<file path="config.mk">
export PLATFORM = ihp-sg13g2
export DESIGN_NAME = issue_ctrl_flat
export DESIGN_NICKNAME = d
export VERILOG_FILES = /design/src/rtl/issue_ctrl_pkg.sv /design/src/rtl/issue_ctrl_if.sv /design/src/rtl/issue_fifo.sv /design/src/rtl/issue_ctrl.sv /design/src/flat_wrapper.sv
export SDC_FILE = /design/constraint.sdc
export NUM_CORES = 1
export LEC_CHECK = 0
export BUFFER_PORTS_ARGS = -buffer_cell sg13g2_buf_2
export CORE_UTILIZATION = 58
export DETAILED_ROUTE_END_ITERATION = 7
export HOLD_SLACK_MARGIN = 0.08
export PLACE_DENSITY_LB_ADDON = 0.08
export SYNTH_ARGS = -nofsm -noshare
export SYNTH_HDL_FRONTEND = slang
export SYNTH_SLANG_ARGS = --single-unit
</file>
<file path="constraint.sdc">
create_clock -name clk -period 1.7 [get_ports clk]
set_input_delay 0 -clock clk [delete_from_list [all_inputs] [get_ports clk]]
set_output_delay 0 -clock clk [all_outputs]
set_load 0.01 [all_outputs]
</file>
<file path="src/rtl/issue_ctrl_pkg.sv">
// Shared decoder class codes, issue FSM encoding and target-select helper.
// Latency: n/a (constants and a pure function).
// Backpressure: n/a.
package issue_ctrl_pkg;

    localparam logic [1:0] TP_BR  = 2'd0;
    localparam logic [1:0] TP_ST  = 2'd1;
    localparam logic [1:0] TP_LD  = 2'd2;
    localparam logic [1:0] TP_ALU = 2'd3;

    typedef enum logic [1:0] {
        ST_RUN   = 2'd0,
        ST_HOLD  = 2'd1,
        ST_FLUSH = 2'd2
    } issue_state_t;

    // Memory ops go to the load/store buffer, everything else to the RS.
    function automatic logic tp_is_mem(input logic [1:0] tp);
        case (tp)
            TP_ST, TP_LD:  return 1'b1;
            TP_BR, TP_ALU: return 1'b0;
            default:       return 1'b0;
        endcase
    endfunction

endpackage

</file>
<file path="src/rtl/issue_ctrl_if.sv">
// Fetch/decode/resource bundle around the issue controller.
// Latency: n/a (wiring only).
// Backpressure: fetch holds its offer while if_rdy_o is low.
interface issue_ctrl_if #(
    parameter int DAT_W = 32,
    parameter int CNT_W = 16
);
    logic             en;
    logic             flush_i;
    logic             if_en_i;
    logic             if_ic_i;
    logic [DAT_W-1:0] if_ins_i;
    logic [DAT_W-1:0] if_pc_i;
    logic             if_pbr_i;
    logic             if_rdy_o;
    logic             dec_en_o;
    logic             dec_ic_o;
    logic [DAT_W-1:0] dec_ins_o;
    logic [DAT_W-1:0] dec_pc_o;
    logic             dec_pbr_o;
    logic [1:0]       dec_tp_i;
    logic             rob_full_i;
    logic             rs_full_i;
    logic             lsb_full_i;
    logic             rs_sel_o;
    logic             lsb_sel_o;
    logic [CNT_W-1:0] stall_cnt_o;

    modport master (
        output en, flush_i, if_en_i, if_ic_i, if_ins_i, if_pc_i, if_pbr_i,
               dec_tp_i, rob_full_i, rs_full_i, lsb_full_i,
        input  if_rdy_o, dec_en_o, dec_ic_o, dec_ins_o, dec_pc_o, dec_pbr_o,
               rs_sel_o, lsb_sel_o, stall_cnt_o
    );

    modport slave (
        input  en, flush_i, if_en_i, if_ic_i, if_ins_i, if_pc_i, if_pbr_i,
               dec_tp_i, rob_full_i, rs_full_i, lsb_full_i,
        output if_rdy_o, dec_en_o, dec_ic_o, dec_ins_o, dec_pc_o, dec_pbr_o,
               rs_sel_o, lsb_sel_o, stall_cnt_o
    );
endinterface

</file>
<file path="src/rtl/issue_fifo.sv">
// Circular buffer with push/pop/clear; head is combinational, zero when empty.
// Latency: push visible at head one edge later.
// Backpressure: caller must not push when full unless popping on the same edge.
module issue_fifo #(
    parameter int  W     = 66,
    parameter int  DEPTH = 4,
    localparam int PTR_W = $clog2(DEPTH),
    localparam int CW    = $clog2(DEPTH + 1)
) (
    input  logic          clk,
    input  logic          rst,
    input  logic          push,
    input  logic          pop,
    input  logic          clr,
    input  logic [W-1:0]  push_dat,
    output logic [W-1:0]  head_dat,
    output logic [CW-1:0] count
);
    logic [W-1:0]     mem [DEPTH];
    logic [PTR_W-1:0] rd_ptr;
    logic [PTR_W-1:0] wr_ptr;

    always_ff @(posedge clk or negedge rst) begin
        if (!rst) begin
            rd_ptr <= '0;
            wr_ptr <= '0;
            count  <= '0;
        end else if (clr) begin
            rd_ptr <= '0;
            wr_ptr <= '0;
            count  <= '0;
        end else begin
            if (push) wr_ptr <= wr_ptr + PTR_W'(1);
            if (pop)  rd_ptr <= rd_ptr + PTR_W'(1);
            case ({push, pop})
                2'b10:   count <= count + CW'(1);
                2'b01:   count <= count - CW'(1);
                default: count <= count;
            endcase
        end
    end

    // Storage needs no reset: the head is masked whenever count is zero.
    always_ff @(posedge clk) begin
        if (push && !clr) mem[wr_ptr] <= push_dat;
    end

    assign head_dat = (count == '0) ? '0 : mem[rd_ptr];

endmodule

</file>
<file path="src/rtl/issue_ctrl.sv">
// Buffers fetched instructions and issues the head to decode when ROB and target RS/LSB have room.
// Latency: 1 cycle fetch-to-issue, one issue per cycle max.
// Backpressure: if_rdy_o from registered occupancy/state only; rob/rs/lsb full stalls the head.
module issue_ctrl
    import issue_ctrl_pkg::*;
#(
    parameter int DAT_W     = 32,
    parameter int BUF_DEPTH = 4,
    parameter int CNT_W     = 16
) (
    input  logic       clk,
    input  logic       rst,
    issue_ctrl_if.slave bus
);
    localparam int FCNT_W = $clog2(BUF_DEPTH + 1);

    typedef struct packed {
        logic             ic;
        logic [DAT_W-1:0] ins;
        logic [DAT_W-1:0] pc;
        logic             pbr;
    } ent_t;

    ent_t              push_ent;
    ent_t              head_ent;
    logic [FCNT_W-1:0] fifo_cnt;
    logic              empty;
    logic              full;
    issue_state_t      state;
    logic              tgt_lsb;
    logic              tgt_free;
    logic              if_rdy;
    logic              issue;
    logic              push;
    logic              stall;
    logic [CNT_W-1:0]  stall_cnt;

    assign empty    = (fifo_cnt == '0);
    assign full     = (fifo_cnt == FCNT_W'(BUF_DEPTH));
    assign tgt_lsb  = tp_is_mem(bus.dec_tp_i);
    assign tgt_free = tgt_lsb ? !bus.lsb_full_i : !bus.rs_full_i;

    // rst gating keeps fetch quiet while the block is held in reset.
    assign if_rdy = rst && !full && (state != ST_FLUSH);
    assign issue  = !empty && bus.en && !bus.flush_i && (state != ST_FLUSH)
                    && !bus.rob_full_i && tgt_free;
    assign push   = bus.if_en_i && if_rdy && bus.en && !bus.flush_i;
    assign stall  = !empty && bus.en && !bus.flush_i && !issue;

    assign push_ent = '{ic: bus.if_ic_i, ins: bus.if_ins_i, pc: bus.if_pc_i, pbr: bus.if_pbr_i};

    issue_fifo #(
        .W     ($bits(ent_t)),
        .DEPTH (BUF_DEPTH)
    ) u_fifo (
        .clk      (clk),
        .rst      (rst),
        .push     (push),
        .pop      (issue),
        .clr      (bus.flush_i),
        .push_dat (push_ent),
        .head_dat (head_ent),
        .count    (fifo_cnt)
    );

    // Flush wins over en; otherwise en low freezes the state.
    always_ff @(posedge clk or negedge rst) begin
        if (!rst) begin
            state <= ST_RUN;
        end else if (bus.flush_i) begin
            state <= ST_FLUSH;
        end else if (bus.en) begin
            case (state)
                ST_RUN:   if (stall) state <= ST_HOLD;
                ST_HOLD:  if (issue || empty) state <= ST_RUN;
                ST_FLUSH: state <= ST_RUN;
                default:  state <= ST_RUN;
            endcase
        end
    end

    always_ff @(posedge clk or negedge rst) begin
        if (!rst) begin
            stall_cnt <= '0;
        end else if (stall && (stall_cnt != '1)) begin
            stall_cnt <= stall_cnt + CNT_W'(1);
        end
    end

    assign bus.if_rdy_o    = if_rdy;
    assign bus.dec_en_o    = issue;
    assign bus.rs_sel_o    = issue && !tgt_lsb;
    assign bus.lsb_sel_o   = issue && tgt_lsb;
    assign bus.dec_ic_o    = head_ent.ic;
    assign bus.dec_ins_o   = head_ent.ins;
    assign bus.dec_pc_o    = head_ent.pc;
    assign bus.dec_pbr_o   = head_ent.pbr;
    assign bus.stall_cnt_o = stall_cnt;

endmodule

</file>
<file path="src/flat_wrapper.sv">
// flat-port wrapper written by rule: the top's interface ports become plain ports
module issue_ctrl_flat import issue_ctrl_pkg::*;
#(
    parameter int DAT_W     = 32,
    parameter int BUF_DEPTH = 4,
    parameter int CNT_W     = 16
)
  (clk, rst, bus_en, bus_flush_i, bus_if_en_i, bus_if_ic_i, bus_if_ins_i, bus_if_pc_i, bus_if_pbr_i, bus_dec_tp_i, bus_rob_full_i, bus_rs_full_i, bus_lsb_full_i, bus_if_rdy_o, bus_dec_en_o, bus_dec_ic_o, bus_dec_ins_o, bus_dec_pc_o, bus_dec_pbr_o, bus_rs_sel_o, bus_lsb_sel_o, bus_stall_cnt_o);
  issue_ctrl_if #(.DAT_W(DAT_W), .CNT_W(CNT_W)) bus_i ();
  input  logic clk;
  input  logic rst;
  input wire logic [$bits(bus_i.en)-1:0] bus_en;
  input wire logic [$bits(bus_i.flush_i)-1:0] bus_flush_i;
  input wire logic [$bits(bus_i.if_en_i)-1:0] bus_if_en_i;
  input wire logic [$bits(bus_i.if_ic_i)-1:0] bus_if_ic_i;
  input wire logic [$bits(bus_i.if_ins_i)-1:0] bus_if_ins_i;
  input wire logic [$bits(bus_i.if_pc_i)-1:0] bus_if_pc_i;
  input wire logic [$bits(bus_i.if_pbr_i)-1:0] bus_if_pbr_i;
  input wire logic [$bits(bus_i.dec_tp_i)-1:0] bus_dec_tp_i;
  input wire logic [$bits(bus_i.rob_full_i)-1:0] bus_rob_full_i;
  input wire logic [$bits(bus_i.rs_full_i)-1:0] bus_rs_full_i;
  input wire logic [$bits(bus_i.lsb_full_i)-1:0] bus_lsb_full_i;
  output wire logic [$bits(bus_i.if_rdy_o)-1:0] bus_if_rdy_o;
  output wire logic [$bits(bus_i.dec_en_o)-1:0] bus_dec_en_o;
  output wire logic [$bits(bus_i.dec_ic_o)-1:0] bus_dec_ic_o;
  output wire logic [$bits(bus_i.dec_ins_o)-1:0] bus_dec_ins_o;
  output wire logic [$bits(bus_i.dec_pc_o)-1:0] bus_dec_pc_o;
  output wire logic [$bits(bus_i.dec_pbr_o)-1:0] bus_dec_pbr_o;
  output wire logic [$bits(bus_i.rs_sel_o)-1:0] bus_rs_sel_o;
  output wire logic [$bits(bus_i.lsb_sel_o)-1:0] bus_lsb_sel_o;
  output wire logic [$bits(bus_i.stall_cnt_o)-1:0] bus_stall_cnt_o;
  assign bus_i.en = bus_en;
  assign bus_i.flush_i = bus_flush_i;
  assign bus_i.if_en_i = bus_if_en_i;
  assign bus_i.if_ic_i = bus_if_ic_i;
  assign bus_i.if_ins_i = bus_if_ins_i;
  assign bus_i.if_pc_i = bus_if_pc_i;
  assign bus_i.if_pbr_i = bus_if_pbr_i;
  assign bus_i.dec_tp_i = bus_dec_tp_i;
  assign bus_i.rob_full_i = bus_rob_full_i;
  assign bus_i.rs_full_i = bus_rs_full_i;
  assign bus_i.lsb_full_i = bus_lsb_full_i;
  assign bus_if_rdy_o = bus_i.if_rdy_o;
  assign bus_dec_en_o = bus_i.dec_en_o;
  assign bus_dec_ic_o = bus_i.dec_ic_o;
  assign bus_dec_ins_o = bus_i.dec_ins_o;
  assign bus_dec_pc_o = bus_i.dec_pc_o;
  assign bus_dec_pbr_o = bus_i.dec_pbr_o;
  assign bus_rs_sel_o = bus_i.rs_sel_o;
  assign bus_lsb_sel_o = bus_i.lsb_sel_o;
  assign bus_stall_cnt_o = bus_i.stall_cnt_o;
  issue_ctrl #(.DAT_W(DAT_W), .BUF_DEPTH(BUF_DEPTH), .CNT_W(CNT_W)) u_core (.clk(clk), .rst(rst), .bus(bus_i));
endmodule
</file>
After elaboration in Yosys (flattened, before gate mapping)
Memories as Yosys holds them, arrays and structs flattened.
Index checks and enable logic that the tools add are counted.
{"block": "word_totals", "in_bits": 76, "ramBits": 264, "elab_cells": 72, "mem_count": 1, "ff_bits": 25, "out_inout_bits": 86}
{"block": "op_classes", "n_addsub": 5, "n_reduce_logical": 34, "n_eq_ne": 11, "n_mux": 16}
{"name": "u_core.u_fifo.mem", "depth": 4, "word_bits": 66, "read_ports": 1, "rd_clocked_by_memory_dff": 0, "wr": 1, "line_no": "issue_fifo.sv:19", "source": "logic [W-1:0] mem [DEPTH];"}
{"op": "$mux W66", "n": 1}
{"op": "$add A16 B1 Y16 const B", "n": 1}
{"op": "$mux W2", "n": 8}
{"op": "$ne A16 B16 Y1 const B", "n": 1}
{"op": "$logic_and A1 B1 Y1", "n": 15}
{"op": "$logic_not A1 Y1", "n": 8}
{"op": "$eq A2 B1 Y1 const B", "n": 3}
{"op": "$eq A2 B2 Y1 const B", "n": 3}
{"op": "$ne A3 B2 Y1 const B", "n": 2}
{"op": "$pmux W3 S2", "n": 1}
{"op": "$reduce_bool A2 Y1", "n": 3}
{"op": "$add A2 B1 Y2 const B", "n": 2}
{"op": "$logic_not A2 Y1", "n": 2}
{"op": "$pmux W2 S2", "n": 1}
{"op": "$reduce_or A2 Y1", "n": 2}
{"op": "$add A3 B1 Y3 const B", "n": 1}
{"op": "$eq A3 B3 Y1 const B", "n": 1}
{"op": "$logic_not A3 Y1", "n": 1}
{"op": "$mux W1", "n": 3}
{"op": "$mux W3", "n": 1}
{"op": "$reduce_and A3 Y1", "n": 1}
{"op": "$reduce_bool A3 Y1", "n": 1}
{"op": "$sub A3 B1 Y3 const B", "n": 1}
{"op": "$ne A2 B2 Y1 const B", "n": 1}
{"op": "2 further kinds", "n": 2}

Logic depth before layout (Yosys ltp)
{"block": "depth", "depth_word": 13, "ltp_mapped": 11, "depth_no_buf": 6}

Modules after synthesis
From an unflattened synthesis, not the netlist that was laid out.
{"block": "unflattened", "cells_unflattened": 863, "area_unflattened_um2": 24149.6}
{"mod": "issue_fifo", "instances": 1, "cells_each": 756, "seq_area_each_um2": 13276.0, "area_each_um2": 22362.4}
{"mod": "issue_ctrl", "instances": 1, "cells_each": 107, "seq_area_each_um2": 881.8, "area_each_um2": 1787.1}

Worst setup path before layout
OpenSTA, ideal clock, no wires.
{"block": "synth_timing", "path_kind": "register -> register", "from": "register u_core.u_fifo.count[0]", "to": "memory u_core.u_fifo.mem[3][25]", "arrival_time_ps": 1171, "required_ps": 1582, "path_buffers": 6, "path_slack_ps": 411, "synth_period_minus_slack_ps": 1289, "stages_incl_launch_ff": 12, "setup_ps": 118, "path_cell_list": "dfrbpq_1 -> buf_8 -> nor2_2 -> a221oi_1 -> buf_2 -> and2_1 -> buf_2 -> nand3_1 -> buf_4 -> buf_16 -> buf_8 -> mux2_1"}
{"block": "synth_via", "elab_chain_cells": 10}
{"element": "start: declaration", "line_no": "issue_fifo.sv:17", "source": "output logic [CW-1:0] count"}
{"element": "start signal: assignment", "line_no": "issue_fifo.sv:36", "source": "2'b10: count <= count + CW'(1);"}
{"element": "start signal: assignment", "line_no": "issue_fifo.sv:37", "source": "2'b01: count <= count - CW'(1);"}
{"element": "start signal: assignment", "line_no": "issue_fifo.sv:38", "source": "default: count <= count;"}
{"element": "$eq A3 B3 Y1", "line_no": "issue_ctrl.sv:39", "source": "assign full = (fifo_cnt == FCNT_W'(BUF_DEPTH));"}
{"element": "$logic_not A1 Y1", "line_no": "issue_ctrl.sv:44", "source": "assign if_rdy = rst && !full && (state != ST_FLUSH);"}
{"element": "$logic_and A1 B1 Y1 (2 in series)", "line_no": "issue_ctrl.sv:44"}
{"element": "$logic_and A1 B1 Y1 (3 in series)", "line_no": "issue_ctrl.sv:47", "source": "assign push = bus.if_en_i && if_rdy && bus.en && !bus.flush_i;"}
{"element": "$logic_and A1 B1 Y1", "line_no": "issue_fifo.sv:45", "source": "if (push && !clr) mem[wr_ptr] <= push_dat;"}
{"element": "$mux W1", "line_no": "issue_fifo.sv:45"}
{"element": "$mux W1 (not written as such)", "line_no": "issue_fifo.sv:45"}
{"element": "end: declaration", "line_no": "issue_fifo.sv:19"}
No other way between the ends.

Worst setup path in the final report
{"block": "layout_timing", "from": "register u_core.u_fifo.count[0]", "to": "memory u_core.u_fifo.mem[3][60]"}
The elaborated chain is that of the path after synthesis.

==> flow_summary.json <==
{
  "crit_path_start": "u_core.u_fifo.count[0]",
  "routed_via_density": 5.50,
  "first_global_vias": 9035,
  "worstSetupEndpointType": "flop",
  "crit_fanout": 7,
  "slew_violations": 0,
  "hold_viol": 0,
  "rsz0062_at_grt": "no",
  "clock-sinks": 289,
  "drt_iter0_drc": 362,
  "clkSlewWorstSetupHoldPaths_ns": 0.03,
  "synth_top_cell_by_area": "dfrbpq_1",
  "p_per_area_nw_per_um2": 553,
  "wl_metal3_um": 18500,
  "drv_cap": 0,
  "metal4_length_um": 217,
  "drive_gt1_share_pct": 17.0,
  "p_leak_uw": 0.885,
  "syn_to_final_growth_pct": 26.5,
  "path_buf_inv": 2,
  "cpMaxStageDelayCell": "dfrbpq_1",
  "critPathArrivalTime_ns": 1.73,
  "status": "complete, no violations",
  "initial_core_util_pct": 59.4,
  "postLayoutCoreUtil_pct": 75.1,
  "period_minus_slack_ns": 1.55,
  "final_common_cell": "dfrbpq_1",
  "hold_class": "input pin to flop",
  "grt_max_degree": 9,
  "fp.coreArea_sq_um": 40900,
  "crit_path_start_kind": "flop",
  "ys_seq_area_share_pct": 58.3,
  "die_height_um": 240,
  "fp.dieW_um": 240,
  "drcViolationCount": 0,
  "clock_skew_ns": 0.00583,
  "finalSetupViolCount": 0,
  "crit_family": "simple AND/OR/NAND/NOR gates",
  "ys_types": 32,
  "nets": 1513,
  "postSynthCellCount": 864,
  "synth_warnings": 1,
  "clock_latency_ns": 0.30,
  "worst_path_largest_cell_delay_ns": 0.24,
  "ant_nets": 0,
  "antenna_cells": 0,
  "gp_congestion": 0.520,
  "ys.flop_type": "dfrbpq_1",
  "worst_pin_slew_ns": 0.292,
  "clockBufferDepth": 3,
  "r2r-start": "u_core.u_fifo.count[0]",
  "grt_pass1_wl_um": 63000,
  "timing.fmax_ghz": 0.644,
  "drv_fanout": 0,
  "crit_chain": "nor2_2 > a221oi_1 > and2_1 > nand3_1 > buf_2 > buf_1 > mux2_1",
  "synth_area_leaders": "dfrbpq_1 (58%), mux2_1 (20%), mux4_1 (10%)",
  "worstPathRequired_ns": 1.88,
  "timing.reg2reg.setup_slack_ns": 0.15,
  "final_cell_mix": "dfrbpq_1 (289), mux2_1 (270), tiehi (264)",
  "irDropWorstVdd_uv": 3870,
  "hpwl_um": 30600,
  "cts_root_buf": "buf_8",
  "nWellTaps": 0,
  "final_cell_count_no_fill": 1440,
  "syn_area_sq_um": 24300,
  "routed_wl_um": 40400,
  "critical_path_class": "flop to flop",
  "std_cell_rows": 53,
  "hold_start": "bus_lsb_full_i",
  "num_vias": 7926,
  "yosysTopAreaCellShare_pct": 58.3,
  "ys_ff_latch": 289,
  "pin_count": 162,
  "drtPass1Iterations": 4,
  "cts_tree": "built",
  "dieArea_sq_um": 57400,
  "cts_htree_levels": 3,
  "tns_ns": 0,
  "grt_overflow": 0,
  "cts_buffers": 46,
  "wl_per_cell_um": 28.1,
  "antenna_found_initial": 0,
  "routedLengthmetal2_um": 21700,
  "postCtsSetupBuffers": 0,
  "grt_usage_pct": 9.27,
  "placed_cells": 1319,
  "syn_area_per_cell_sq_um": 28.1,
  "io_buffers": 161,
  "final.period_utilization_pct": 91.4,
  "slew_headroom_pct": 88.4
}
-- kinds of logic after synthesis --
group,Yosys count,synth area share (%)
xor gates and xnor gates,17,1.02
AOI/OAI and AO/OA,14,0.635
DFF,289,58.3
and+or+nand+nor,126,4.89
buffers and inverters,81,4.52
other,1,0.0299
muxes,336,30.6
-- cell type report --
cell class                      instances  area (sq um)
Clock buffer                           50          2070
Sequential cell                       289         14200
Tie cell                              264          1920
Multi-Input combinational cell        493          9010
Clock inverter                          1          5.44
Timing Repair Buffer                  329          3450
Inverter                               14          76.2
Fill cell                            1572         10200
-- registers in the layout, indices dropped and copies added, names as in the netlist --
name and flops:
u_core.u_fifo.count 3, u_core.state 2, u_core.u_fifo.mem 264, u_core.bus.stall_cnt_o 16, u_core.u_fifo.rd_ptr 2, u_core.u_fifo.wr_ptr 2
-- Yosys cell counts (7+ instances only) --
cell type  instances
buf_2             10
nand3_1           10
nand4_1           10
mux4_1            66
buf_4             15
mux2_1           270
dfrbpq_1         289
buf_8             11
inv_1             14
nor2b_1           67
xnor2_1           16
nor3_1             7
buf_1             25
nor2_1             9
-- through the flow --
stage | cell area [sq um] | worst slack, ns | power (uW) | hold WS [ns]
CTS | 30700 | 0.00728 | 17000 | 0.0855
global route | 30700 | 0.00381 | 17400 | 0.0981
finish | 30700 | 0.147 | 17000 | 0.113
global placement | 27500 | 0.198 | 11100 | 0.178
floorplan | 26200 | 0.411 | 10800 | 0.0393
detailed placement | 27500 | 0.192 | 11100 | 0.184
-- path summary, 6_finish.rpt --
path                                              endpoint  depth (start not counted)
worst max-delay path              u_core.u_fifo.mem[3][60]                          7
worst min-delay path               u_core.u_fifo.rd_ptr[1]                          5
worst max register to register    u_core.u_fifo.mem[3][60]                          7
worst min register to register   u_core.bus.stall_cnt_o[8]                          1
max in group asynchronous          u_core.u_fifo.wr_ptr[1]                          4
min in group asynchronous       u_core.bus.stall_cnt_o[12]                          2
-- layer usage --
layer	part of all wire [%]	track usage, %
Metal5	0	0
Metal4	0.54	0
Metal3	46	15.4
Metal2	54	22.4
-- worst min-delay path: stages --
cell and delay, ns:
buf_2 0.06, mux2_1 0.12, nor3_1 0.07, xnor2_1 0.10, nor2_1 0.04
-- repair_timing --
| item | 4_1_cts | 5_1_grt |
|---|---|---|
| endpoints found under the setup margin | 8 | 22 |
| endpoints found under the hold margin | 278 | 0 |
| gates resized for setup | 1 | 1 |
| hold buffers | 70 | 0 |
-- power by group --
group	switching, uW	internal, uW
clock network	1960	3880
logic	363	817
registers	161	9790
No activity file was read; power rests on OpenSTA's default activity.
